## config.mk

```make
export PLATFORM = ihp-sg13g2
export DESIGN_NAME = cell_result_reducer
export DESIGN_NICKNAME = d
export VERILOG_FILES = /design/src/rtl/esfa_pkg.sv /design/src/rtl/cell_select_step.sv /design/src/rtl/cell_result_reducer.sv
export SDC_FILE = /design/constraint.sdc
export NUM_CORES = 1
export LEC_CHECK = 0
export BUFFER_PORTS_ARGS = -buffer_cell sg13g2_buf_4
export CAP_MARGIN = 25
export CORE_UTILIZATION = 58
export DETAILED_ROUTE_END_ITERATION = 16
export MAX_ROUTING_LAYER = Metal4
export PLACE_DENSITY = 0.95
export SYNTH_ARGS = -nofsm -noshare
export SYNTH_HDL_FRONTEND = slang
export SYNTH_HIERARCHICAL = 1
export SYNTH_SLANG_ARGS = --single-unit
export TNS_END_PERCENT = 5
```

## constraint.sdc

```tcl
create_clock -name clk -period 2.8 [get_ports clk]
set_input_delay 0.14 -clock clk [delete_from_list [all_inputs] [get_ports clk]]
set_output_delay 0.14 -clock clk [all_outputs]
set_load 0.05 [all_outputs]
```

## src/rtl/esfa_pkg.sv

```systemverilog
`default_nettype none
// ============================================================================
// esfa_pkg : shared selector opcodes, reducer state encoding, field width
// Rev 1.0
// ============================================================================
package esfa_pkg;

   localparam int DATA_W_DEF = 8;

   localparam logic [7:0] SEL_UPDATE       = 8'd0;
   localparam logic [7:0] SEL_LOOKUP       = 8'd1;
   localparam logic [7:0] SEL_ENCODE       = 8'd2;
   localparam logic [7:0] SEL_CONGRUE_UP   = 8'd3;
   localparam logic [7:0] SEL_CONGRUE_DOWN = 8'd4;
   localparam logic [7:0] SEL_MARK_AVAIL   = 8'd5;
   localparam logic [7:0] SEL_ENRANK       = 8'd6;
   localparam logic [7:0] SEL_DEBUG        = 8'd7;

   typedef enum logic [1:0] {
      ST_IDLE = 2'd0,
      ST_SCAN = 2'd1,
      ST_DONE = 2'd2
   } reducer_state_e;

   // Only lookUpScan picks the highest-ranked hit; every other opcode
   // (including undefined ones) keeps the first hit.
   function automatic logic is_rank_select(input logic [7:0] sel);
      return (sel == SEL_LOOKUP);
   endfunction

endpackage
`default_nettype wire

```

## src/rtl/cell_select_step.sv

```systemverilog
`default_nettype none
// ============================================================================
// cell_select_step : one scan step - win rule and hit-count update
// Rev 1.0
// ============================================================================
module cell_select_step
   import esfa_pkg::*;
#(
   parameter int DATA_W = DATA_W_DEF
) (
   input  logic [7:0]        sel_i,
   input  logic [7:0]        idx_i,
   input  logic              best_found_i,
   input  logic [7:0]        best_idx_i,
   input  logic [DATA_W-1:0] best_value_i,
   input  logic [DATA_W-1:0] best_context_i,
   input  logic [7:0]        hits_i,
   input  logic              cell_bool_i,
   input  logic [DATA_W-1:0] cell_value_i,
   input  logic [DATA_W-1:0] cell_context_i,
   output logic              next_found_o,
   output logic [7:0]        next_idx_o,
   output logic [DATA_W-1:0] next_value_o,
   output logic [DATA_W-1:0] next_context_o,
   output logic [7:0]        next_hits_o
);

   logic take;

   // Strict compare keeps the earlier (lower-index) cell on a rank tie.
   assign take = cell_bool_i &&
                 (!best_found_i ||
                  (is_rank_select(sel_i) && (cell_context_i > best_context_i)));

   assign next_found_o   = best_found_i | cell_bool_i;
   assign next_idx_o     = take ? idx_i          : best_idx_i;
   assign next_value_o   = take ? cell_value_i   : best_value_i;
   assign next_context_o = take ? cell_context_i : best_context_i;
   assign next_hits_o    = hits_i + {7'd0, cell_bool_i};

endmodule
`default_nettype wire

```

## src/rtl/cell_result_reducer.sv

```systemverilog
`default_nettype none
// ============================================================================
// cell_result_reducer : sequential scan of all cell outputs to one answer
// Rev 1.0
// ============================================================================
module cell_result_reducer
   import esfa_pkg::*;
#(
   parameter int N_CELLS = 8,
   parameter int DATA_W  = DATA_W_DEF
) (
   input  logic                      clk,
   input  logic                      reset,
   input  logic                      in_valid,
   output logic                      in_ready,
   input  logic [7:0]                selector,
   input  logic [N_CELLS-1:0]        bool_vec,
   input  logic [N_CELLS*DATA_W-1:0] value_bus,
   input  logic [N_CELLS*DATA_W-1:0] context_bus,
   output logic                      out_valid,
   input  logic                      out_ready,
   output logic                      out_found,
   output logic [DATA_W-1:0]         out_value,
   output logic [DATA_W-1:0]         out_context,
   output logic [7:0]                out_index,
   output logic [7:0]                out_hits,
   output logic                      busy
);

   localparam logic [7:0] LAST_IDX = 8'(N_CELLS - 1);

   reducer_state_e            state_q, state_d;
   logic [7:0]                sel_q, sel_d;
   logic [N_CELLS-1:0]        bool_q, bool_d;
   logic [N_CELLS*DATA_W-1:0] value_q, value_d;
   logic [N_CELLS*DATA_W-1:0] context_q, context_d;
   logic [7:0]                idx_q, idx_d;
   logic                      found_q, found_d;
   logic [7:0]                best_idx_q, best_idx_d;
   logic [DATA_W-1:0]         best_value_q, best_value_d;
   logic [DATA_W-1:0]         best_context_q, best_context_d;
   logic [7:0]                hits_q, hits_d;
   logic                      out_valid_q, out_valid_d;
   logic                      out_found_q, out_found_d;
   logic [DATA_W-1:0]         out_value_q, out_value_d;
   logic [DATA_W-1:0]         out_context_q, out_context_d;
   logic [7:0]                out_index_q, out_index_d;
   logic [7:0]                out_hits_q, out_hits_d;

   logic                      cell_bool;
   logic [DATA_W-1:0]         cell_value;
   logic [DATA_W-1:0]         cell_context;
   logic                      step_found;
   logic [7:0]                step_idx;
   logic [DATA_W-1:0]         step_value;
   logic [DATA_W-1:0]         step_context;
   logic [7:0]                step_hits;

   assign in_ready    = (state_q == ST_IDLE) && reset;
   assign busy        = (state_q != ST_IDLE);
   assign out_valid   = out_valid_q;
   assign out_found   = out_found_q;
   assign out_value   = out_value_q;
   assign out_context = out_context_q;
   assign out_index   = out_index_q;
   assign out_hits    = out_hits_q;

   // Cell mux written as a compare loop so the 8-bit index needs no resize.
   always_comb begin
      cell_bool    = 1'b0;
      cell_value   = '0;
      cell_context = '0;
      for (int i = 0; i < N_CELLS; i++) begin
         if (idx_q == 8'(i)) begin
            cell_bool    = bool_q[i];
            cell_value   = value_q[i*DATA_W +: DATA_W];
            cell_context = context_q[i*DATA_W +: DATA_W];
         end
      end
   end

   cell_select_step #(
      .DATA_W (DATA_W)
   ) u_step (
      .sel_i          (sel_q),
      .idx_i          (idx_q),
      .best_found_i   (found_q),
      .best_idx_i     (best_idx_q),
      .best_value_i   (best_value_q),
      .best_context_i (best_context_q),
      .hits_i         (hits_q),
      .cell_bool_i    (cell_bool),
      .cell_value_i   (cell_value),
      .cell_context_i (cell_context),
      .next_found_o   (step_found),
      .next_idx_o     (step_idx),
      .next_value_o   (step_value),
      .next_context_o (step_context),
      .next_hits_o    (step_hits)
   );

   always_comb begin
      state_d        = state_q;
      sel_d          = sel_q;
      bool_d         = bool_q;
      value_d        = value_q;
      context_d      = context_q;
      idx_d          = idx_q;
      found_d        = found_q;
      best_idx_d     = best_idx_q;
      best_value_d   = best_value_q;
      best_context_d = best_context_q;
      hits_d         = hits_q;
      out_valid_d    = out_valid_q;
      out_found_d    = out_found_q;
      out_value_d    = out_value_q;
      out_context_d  = out_context_q;
      out_index_d    = out_index_q;
      out_hits_d     = out_hits_q;

      unique case (state_q)
         ST_IDLE: begin
            if (in_valid && in_ready) begin
               state_d        = ST_SCAN;
               sel_d          = selector;
               bool_d         = bool_vec;
               value_d        = value_bus;
               context_d      = context_bus;
               idx_d          = 8'd0;
               found_d        = 1'b0;
               best_idx_d     = 8'd0;
               best_value_d   = '0;
               best_context_d = '0;
               hits_d         = 8'd0;
            end
         end
         ST_SCAN: begin
            idx_d          = idx_q + 8'd1;
            found_d        = step_found;
            best_idx_d     = step_idx;
            best_value_d   = step_value;
            best_context_d = step_context;
            hits_d         = step_hits;
            // Publish straight from the step outputs so the last cell counts.
            if (idx_q == LAST_IDX) begin
               state_d       = ST_DONE;
               out_valid_d   = 1'b1;
               out_found_d   = step_found;
               out_value_d   = step_value;
               out_context_d = step_context;
               out_index_d   = step_idx;
               out_hits_d    = step_hits;
            end
         end
         ST_DONE: begin
            if (out_ready) begin
               state_d     = ST_IDLE;
               out_valid_d = 1'b0;
            end
         end
         default: state_d = ST_IDLE;
      endcase
   end

   always_ff @(posedge clk) begin
      if (!reset) begin
         state_q        <= ST_IDLE;
         sel_q          <= 8'd0;
         bool_q         <= '0;
         value_q        <= '0;
         context_q      <= '0;
         idx_q          <= 8'd0;
         found_q        <= 1'b0;
         best_idx_q     <= 8'd0;
         best_value_q   <= '0;
         best_context_q <= '0;
         hits_q         <= 8'd0;
         out_valid_q    <= 1'b0;
         out_found_q    <= 1'b0;
         out_value_q    <= '0;
         out_context_q  <= '0;
         out_index_q    <= 8'd0;
         out_hits_q     <= 8'd0;
      end else begin
         state_q        <= state_d;
         sel_q          <= sel_d;
         bool_q         <= bool_d;
         value_q        <= value_d;
         context_q      <= context_d;
         idx_q          <= idx_d;
         found_q        <= found_d;
         best_idx_q     <= best_idx_d;
         best_value_q   <= best_value_d;
         best_context_q <= best_context_d;
         hits_q         <= hits_d;
         out_valid_q    <= out_valid_d;
         out_found_q    <= out_found_d;
         out_value_q    <= out_value_d;
         out_context_q  <= out_context_d;
         out_index_q    <= out_index_d;
         out_hits_q     <= out_hits_d;
      end
   end

endmodule
`default_nettype wire

```

==> results of run 1 <==
## layout make-up
class                           instances  area (sq um)
Timing Repair Buffer                  387          4489
Sequential cell                       221         10830
Inverter                              173         948.9
Multi-Input combinational cell        839          8508
Fill cell                            1356          8591
Clock buffer                           34          1412
Tie cell                              221          1604
## repair_timing
action                                  in CTS  in global routing
hold buffers                                25                 11
setup buffers                                0                  5
endpoints found under the setup margin       0                 41
endpoints found under the hold margin       25                 11
gates resized for setup                      0                  5
## cell usage after synthesis, drive strengths merged, types with 4 or more instances
| cell type | instances |
|---|---|
| nand3 | 239 |
| dfrbpq | 221 |
| o21ai | 194 |
| inv | 173 |
| buf | 120 |
| a21oi | 97 |
| nand2 | 57 |
| mux2 | 43 |
| nor2b | 30 |
| a221oi | 29 |
| nor2 | 23 |
| a22oi | 18 |
| nand2b | 18 |
| a21o | 13 |
| and2 | 13 |
| nor3 | 9 |
| xnor2 | 9 |
| and3 | 7 |
| mux4 | 6 |
| nand4 | 6 |
| nor4 | 6 |
| or2 | 6 |
| xor2 | 5 |
| or4 | 4 |
## worst max-delay path, stage by stage (launching register included)
cell	delay [ns]
dfrbpq_1	0.26
buf_2	0.18
buf_1	0.20
mux4_1	0.22
nand2_1	0.08
a21oi_1	0.24
xnor2_1	0.15
nand3_1	0.14
nor4_2	0.30
nand2b_2	0.17
a22oi_1	0.11
buf_4	0.12
buf_1	0.07
o21ai_1	0.13
nand3_1	0.12
a21oi_1	0.08
## metrics by stage
step	power [mW]	utilization [%]	setup slack (ns)	instances	hold slack [ns]
2_1_floorplan	4.991	-	0.5631	1574	0.2503
3_3_place_gp	5.221	70.73	0.2970	1800	0.2753
3_5_place_dp	5.257	70.73	0.1270	1800	0.2802
4_1_cts	7.759	75.73	0.08637	1859	0.00008996
5_1_grt	7.997	76.38	-0.06169	1875	0.0004008
6_report	7.832	76.38	0.08403	1875	0.01544
## kinds of logic after synthesis
logic type	count (synthesis)	share of synthesized area [%]
AOI/OAI and AO/OA	351	15.82
xor gates and xnor gates	14	0.9399
buffers and inverters	293	10.57
DFF	221	50.07
muxes	49	4.666
other	1	0.03357
and+or+nand+nor	425	17.89
## per-layer routing
layer / global-route usage, % / vias up / wire [microns]
Metal1: - / 5645 / -
Metal2: 35.72 / 5675 / 27280
Metal3: 19.49 / 838 / 22330
Metal4: 1.195 / 0 / 5472
Metal5: - / - / 0
## worst max-delay path by stage
stage	startpoint	end	slack, ns
floorplan	idx_q[1]	out_context[1]	0.56
global placement	idx_q[2]	out_context[3]	0.30
detailed placement	idx_q[2]	out_value[3]	0.13
CTS	idx_q[2]	out_value[3]	0.09
global route	idx_q[1]	out_value[4]	-0.06
finish	idx_q[1]	out_value[4]	0.08
## report_power, final
group / total, mW / switching, mW / internal, mW
Sequential: 4.56 / 0.0746 / 4.48
Clock: 2.52 / 0.915 / 1.60
Combinational: 0.757 / 0.439 / 0.318
==> flow_metrics.env, run 1 <==
export IMPL_track_usage_pct=18.86
export IMPL_whs_path_depth=3
export IMPL_grt_max_degree=9
export IMPL_required_ns=2.97
export IMPL_rows=50
export IMPL_antenna_left=0
export IMPL_cts_tree="done"
export IMPL_synth_top_cell_area_share_pct=50.07
export IMPL_placed_cell_area_sq_mm=0.02573
export IMPL_holdPathEnd="value_q[38]"
export IMPL_first_global_vias=11750
export IMPL_viasPerCell=6.484
export IMPL_synthCells=1354
export IMPL_final_area_sq_mm=0.02779
export IMPL_ir_drop_mv=5.814
export IMPL_vias=12160
export IMPL_final_net_count=2024
export IMPL_reg2reg_from="idx_q[1]"
export IMPL_synthTopCellsByArea="dfrbpq_1 50%, nand3_1 10%, o21ai_1 8.1%"
export IMPL_nWellTaps=0
export IMPL_layout_commonest_cell="nand3_1"
export IMPL_worst_pin_slew_ns=0.4838
export IMPL_min_period_ns=2.716
export IMPL_critPathLaunchType="flop"
export IMPL_ys_seq_area_share_pct=50.07
export IMPL_cts_root_buf="buf_8"
export IMPL_remaining_drc_errors=0
export IMPL_firstDrtPassIters=8
export IMPL_drv_slew=0
export IMPL_start_util_pct=59.44
export IMPL_clk_latency_ns=0.31
export IMPL_hold_viol_final=0
export IMPL_synth_seq_cells=221
export IMPL_area_growth_pct=28.51
export IMPL_cap_viol_max_count=0
export IMPL_path_class="flop to flop"
export IMPL_drive_gt1_share_pct=12.75
export IMPL_min_from="value_bus[38]"
export IMPL_synthesis_area_sq_mm=0.02162
export IMPL_tns_ns=0
export IMPL_min_path_type="primary input to flop"
export IMPL_clkTransAtPathRegs_ns=0.03
export IMPL_wl_per_cell_microns=29.38
export IMPL_gr_total_overflow=0
export IMPL_setup_violations=0
export IMPL_hpwlAfterDp_microns=40240
export IMPL_slew_headroom_pct=80.71
export IMPL_ys_flop_type="dfrbpq_1"
export IMPL_chipWidth_microns=228.1
export IMPL_die_h_microns=228.1
export IMPL_grt_pass1_wl_microns=83510
export IMPL_syn_area_per_cell_sq_um=15.97
export IMPL_cts_sinks=221
export IMPL_rr_worst_depth=15
export IMPL_synth_cell_types=37
export IMPL_ioPinCount=184
export IMPL_status="complete, no violations"
export IMPL_fmax_mhz=368.2
export IMPL_ys_warnings_count=4
export IMPL_rrSetupSlack_ns=0.08
export IMPL_core_sq_mm=0.03638
export IMPL_die_area_sq_mm=0.05202
export IMPL_setup_worst_path_end_class="flop"
export IMPL_fin_skew_ns=0.01175
export IMPL_p_per_area_mw_per_mm2=281.9
export IMPL_antenna_found_initial=0
export IMPL_wirelength_microns=55080
export IMPL_numCtsBuffers=33
export IMPL_p_leak_nw=771.5
export IMPL_drv_fanout=0
export IMPL_drtIter0Drc=1392
export IMPL_r2r_end="out_value[4]"
export IMPL_rsz0062_at_grt="yes"
export IMPL_mostFrequentLayoutCells="239 x nand3_1, 221 x dfrbpq_1, 221 x tiehi, 194 x o21ai_1, 185 x buf_4"
export IMPL_worstPathMaxFanout=8
export IMPL_gp_congestion=0.7138
export IMPL_portBuffers=183
export IMPL_reg_top3="context_q: 64 flops, value_q: 64 flops"
export IMPL_critPathArrivalTime_ns=2.89
export IMPL_antenna_cells=0
export IMPL_fin_crit_sh_pct=97.00
export IMPL_htree_levels=2
export IMPL_yosysTopAreaCell="dfrbpq_1"
export IMPL_ctsLongestPathBuffers=3
(Power assumes the default switching activity.)
==> inputs of run 2 (changes only) <==
--- a/config.mk
+++ b/config.mk
@@ -10,7 +10,7 @@
 export CORE_UTILIZATION = 58
 export DETAILED_ROUTE_END_ITERATION = 16
 export MAX_ROUTING_LAYER = Metal4
-export PLACE_DENSITY = 0.95
+export PLACE_DENSITY = 0.83
 export SYNTH_ARGS = -nofsm -noshare
 export SYNTH_HDL_FRONTEND = slang
 export SYNTH_HIERARCHICAL = 1
==> flow_metrics.env, run 2 (synthesized netlist as in run 1, its figures left out) <==
export IMPL_critPathLaunchType="flop"
export IMPL_worst_pin_slew_ns=0.4467
export IMPL_n_fill_cell=1607
export IMPL_p_per_area_mw_per_mm2=280.8
export IMPL_wl_per_cell_microns=26.20
export IMPL_remaining_drc_errors=0
export IMPL_chipWidth_microns=228.1
export IMPL_power_total_mw=7.755
export IMPL_core_sq_mm=0.03638
export IMPL_dr_wl_metal3_microns=21430
export IMPL_power_frac_comb_pct=9.2
export IMPL_start_util_pct=59.44
export IMPL_worstPathMaxFanout=8
export IMPL_regArea_sq_mm=0.01083
export IMPL_rr_worst_depth=14
export IMPL_fin_crit_sh_pct=94.23
export IMPL_r2r_end="out_index[0]"
export IMPL_drive_gt1_share_pct=12.59
export IMPL_wirelength_microns=48880
export IMPL_drv_fanout=0
export IMPL_required_ns=2.97
export IMPL_intPower_mw=6.394
export IMPL_status="complete, no violations"
export IMPL_rows=50
export IMPL_ctsLongestPathBuffers=3
export IMPL_hold_viol_final=0
export IMPL_setup_violations=0
export IMPL_die_h_microns=228.1
export IMPL_final_net_count=2015
export IMPL_gp_congestion=0.7113
export IMPL_antenna_found_initial=0
export IMPL_antenna_cells=0
export IMPL_nWellTaps=0
export IMPL_fin_util_pct=75.93
export IMPL_clkPwrFrac_pct=32.1
export IMPL_grt_pass1_wl_microns=76410
export IMPL_cts_root_buf="buf_8"
export IMPL_tns_ns=0
export IMPL_path_class="flop to flop"
export IMPL_cap_viol_max_count=0
export IMPL_reg2reg_from="idx_q[0]"
export IMPL_drtIter0Drc=671
export IMPL_fin_cells=1866
export IMPL_first_global_vias=11220
export IMPL_vias=11010
export IMPL_firstDrtPassIters=5
export IMPL_rrSetupSlack_ns=0.16
export IMPL_pwr_share_seq_pct=58.7
export IMPL_wl_metal4_microns=1899
export IMPL_numCtsBuffers=33
export IMPL_metal2Wirelength_microns=25550
export IMPL_viasPerCell=5.902
export IMPL_die_area_sq_mm=0.05202
export IMPL_p_sw_share_pct=17.55
export IMPL_track_usage_pct=17.09
export IMPL_place_inst=1805
export IMPL_critPathArrivalTime_ns=2.81
export IMPL_power_switching_mw=1.361
export IMPL_grt_max_degree=9
export IMPL_cts_sinks=221
export IMPL_area_growth_pct=27.74
export IMPL_fmax_mhz=379.0
export IMPL_clk_latency_ns=0.30
export IMPL_ir_drop_mv=7.963
export IMPL_holdPathEnd="sel_q[5]"
export IMPL_rsz0062_at_grt="no"
export IMPL_setup_worst_path_end_class="flop"
export IMPL_drv_slew=0
export IMPL_mostFrequentLayoutCells="239 x nand3_1, 221 x dfrbpq_1, 221 x tiehi, 194 x o21ai_1, 183 x buf_4"
export IMPL_reg_top3="context_q: 64 flops, value_q: 64 flops"
export IMPL_cts_tree="done"
export IMPL_min_period_ns=2.638
export IMPL_min_path_type="primary input to flop"
export IMPL_layout_commonest_cell="nand3_1"
export IMPL_whs_path_depth=3
export IMPL_hpwlAfterDp_microns=39040
export IMPL_clkTransAtPathRegs_ns=0.03
export IMPL_antenna_left=0
export IMPL_multi_input_area_sq_mm=0.008504
export IMPL_gr_total_overflow=0
export IMPL_placed_cell_area_sq_mm=0.02577
export IMPL_htree_levels=2
export IMPL_fin_skew_ns=0.008075
export IMPL_min_from="selector[5]"
export IMPL_slew_headroom_pct=82.19
export IMPL_portBuffers=183
export IMPL_ioPinCount=184
export IMPL_p_leak_nw=731.3
export IMPL_final_area_sq_mm=0.02762
## run 2: cell count changes in the layout (fill, tap and decap cells not counted)
cell and delta:
nor2b_1 +1, buf_4 -2, dlygate4sd3_1 -9, buf_1 +3, buf_2 -1, nor2b_2 -1
## run 2: routing by layer
metal | up-vias | global-route usage (%) | share of wire (%)
Metal1 | 5643 | - | -
Metal2 | 5029 | 31.26 | 52
Metal3 | 341 | 19.21 | 44
Metal4 | 0 | 0.2441 | 3.9
Metal5 | - | - | 0
## run 2: how the worst max path moves through the flow
stage	from	end	slack, ns
after global routing	idx_q[0]	out_index[5]	0.003
after floorplan	idx_q[1]	out_context[1]	0.56
after detailed placement	idx_q[0]	out_context[2]	0.20
after global placement	idx_q[0]	out_index[0]	0.29
final	idx_q[0]	out_index[0]	0.16
after CTS	idx_q[0]	out_context[2]	0.20
## run 2: timing repair
item,4_1_cts,5_1_grt
hold buffers,21,6
hold endpoints to repair,21,6
resized for setup,0,1
setup endpoints to repair,0,1
setup buffers,0,0
## run 2: area by class of cell
type	instances	area share, %
sequential	221	39.20
clock buffer	34	5.111
timing repair buffer	378	15.66
multi-input combinational	839	30.79
inverter	173	3.436
tie	221	5.807
## run 2: through the flow
| step | setup WS [ns] | hold slack (ns) |
|---|---|---|
| global route | 0.003008 | 0.0004451 |
| floorplan | 0.5631 | 0.2503 |
| global placement | 0.2879 | 0.2762 |
| finish | 0.1617 | 0.01334 |
| detailed placement | 0.1992 | 0.2787 |
| CTS | 0.1973 | 0.0002697 |
## run 2: power groups by stage
| stage | Clock, mW | Sequential, mW | Combinational, mW |
|---|---|---|---|
| 6_report | 2.49 | 4.55 | 0.715 |
| 5_1_grt | 2.60 | 4.56 | 0.783 |
| 4_1_cts | 2.49 | 4.55 | 0.694 |
| 3_5_place_dp | 0 | 4.59 | 0.671 |
| 3_3_place_gp | 0 | 4.58 | 0.653 |
| 2_1_floorplan | 0 | 4.55 | 0.436 |
## run 2: worst max-delay path: stages (launching register included)
cell and delay (ns):
dfrbpq_1 0.27, buf_1 0.23, buf_1 0.18, mux4_1 0.20, nand2_1 0.06, a21oi_1 0.17
nor2b_2 0.17, nor3_1 0.06, or4_1 0.26, o21ai_1 0.25, buf_1 0.23, a221oi_1 0.13
o21ai_1 0.10, nand3_1 0.11, a21oi_1 0.08
==> inputs of run 3 (changes only) <==
==> constraint.sdc (replaced) <==
create_clock -name clk -period 2.8 [get_ports clk]
set_input_delay 0.56 -clock clk [delete_from_list [all_inputs] [get_ports clk]]
set_output_delay 0.56 -clock clk [all_outputs]
set_load 0.05 [all_outputs]
==> flow_metrics.env, run 3 (synthesized netlist as in run 1, its figures left out) <==
export IMPL_status="complete, no violations"
export IMPL_cap_viol_max_count=0
export IMPL_ir_drop_mv=3.415
export IMPL_setup_slack_ns=0.1916
export IMPL_p_leak_nw=750.6
export IMPL_fmax_mhz=383.4
export IMPL_gp_congestion=0.6882
export IMPL_min_path_type="flop to flop"
export IMPL_postCtsHoldBufs=0
export IMPL_vias=11050
export IMPL_slew_headroom_pct=82.89
export IMPL_crit_slowest_cell="or4_2"
export IMPL_remaining_drc_errors=0
export IMPL_drive_gt1_share_pct=13.19
export IMPL_fin_skew_ns=0.01160
export IMPL_chipWidth_microns=228.1
export IMPL_track_usage_pct=17.23
export IMPL_start_util_pct=59.44
export IMPL_firstDrtPassIters=5
export IMPL_setup_violations=0
export IMPL_portBuffers=183
export IMPL_nWellTaps=0
export IMPL_critPathLaunchType="flop"
export IMPL_wirelength_microns=49450
export IMPL_first_global_vias=11110
export IMPL_htree_levels=2
export IMPL_clkTransAtPathRegs_ns=0.03
export IMPL_ctsLongestPathBuffers=3
export IMPL_preCtsSetupSlack_ns=0.1782
export IMPL_drtIter0Drc=839
export IMPL_crit_family="simple AND/OR/NAND/NOR gates"
export IMPL_crit_chain="or2_1, or4_2, buf_1, a21oi_1, nand2b_1, a221oi_1, or4_1, o21ai_1, buf_1, buf_1, a221oi_1, o21ai_1, nand3_1, a21oi_1"
export IMPL_whs_ns=0.2877
export IMPL_wl_per_cell_microns=26.83
export IMPL_required_ns=2.98
export IMPL_antenna_found_initial=0
export IMPL_numCtsBuffers=33
export IMPL_cts_tree="done"
export IMPL_setup_worst_path_end_class="flop"
export IMPL_cts_sinks=221
export IMPL_area_growth_pct=26.00
export IMPL_crit_top_cell="buf_1"
export IMPL_hpwlAfterDp_microns=39330
export IMPL_worst_pin_slew_ns=0.4291
export IMPL_core_sq_mm=0.03638
export IMPL_rows=50
export IMPL_final_net_count=1992
export IMPL_viasPerCell=5.995
export IMPL_whs_path_depth=2
export IMPL_multi_input_area_sq_mm=0.008506
export IMPL_fin_crit_sh_pct=93.16
export IMPL_layout_commonest_cell="nand3_1"
export IMPL_die_area_sq_mm=0.05202
export IMPL_crit_buf_inv=3
export IMPL_cts_root_buf="buf_8"
export IMPL_worstPathMaxFanout=8
export IMPL_reg_top3="context_q: 64 flops, value_q: 64 flops"
export IMPL_clk_latency_ns=0.31
export IMPL_ioPinCount=184
export IMPL_p_per_area_mw_per_mm2=284.5
export IMPL_slowest_delay_ns=0.33
export IMPL_grt_max_degree=9
export IMPL_regArea_sq_mm=0.01083
export IMPL_grt_pass1_wl_microns=76740
export IMPL_rr_worst_depth=14
export IMPL_path_class="flop to flop"
export IMPL_antenna_left=0
export IMPL_drv_fanout=0
export IMPL_rsz0062_at_grt="no"
export IMPL_gr_total_overflow=0
export IMPL_critPathArrivalTime_ns=2.78
export IMPL_min_period_ns=2.608
export IMPL_power_total_mw=7.751
export IMPL_mostFrequentLayoutCells="239 x nand3_1, 221 x dfrbpq_1, 221 x tiehi, 194 x o21ai_1, 187 x buf_4"
export IMPL_n_fill_cell=1611
export IMPL_tns_ns=0
export IMPL_antenna_cells=0
export IMPL_drv_slew=0
export IMPL_hold_viol_final=0
export IMPL_cp_depth=14
export IMPL_die_h_microns=228.1
## run 3: cell types whose count changed in the layout (fill, tap and decap cells not counted), sizes merged
cell	delta
buf	+4
dlygate4sd3	-27
## run 3: layout make-up
class	count	share of cell area (%)
multi-input cells	839	31.22
repair buffers	355	14.49
tie cells	221	5.887
clock buffers	34	5.181
inverters	173	3.483
flip-flops and latches	221	39.74
## run 3: final timing paths
| kind | from | end | slack, ns |
|---|---|---|---|
| max | idx_q[3] | out_value[3] | 0.19 |
| min | context_q[51] | context_q[51] | 0.29 |
| max reg2reg | idx_q[3] | out_value[3] | 0.19 |
| min reg2reg | context_q[51] | context_q[51] | 0.29 |
## run 3: what timing repair did
action / CTS / global route
setup endpoints to repair: 0 / 27
setup buffers: 0 / 2
gates resized for setup: 0 / 5
## run 3: through the flow
stage               cells  cell area (sq um)  util (%)
floorplan            1574              23220         -
finish               1843              27250     74.89
global placement     1807              25800     70.93
CTS                  1841              27210     74.81
global route         1843              27250     74.89
detailed placement   1807              25800     70.93
## run 3: tightest hold or removal path, cell delays in order, from the launching register on
cell and delay, ns:
dfrbpq_1 0.17, nand3_1 0.04, o21ai_1 0.04
## run 3: layer usage
layer	GRT usage, %	routed length [microns]	up-vias
Metal1	-	-	5597
Metal2	31.99	25400	4996
Metal3	18.79	21300	455
Metal4	0.4883	2748	0
Metal5	-	0	-
## run 3: report_power, final
part | switching (mW) | internal, mW
logic | 0.409 | 0.292
registers | 0.0673 | 4.48
clock network | 0.897 | 1.60
total | 1.37 | 6.38
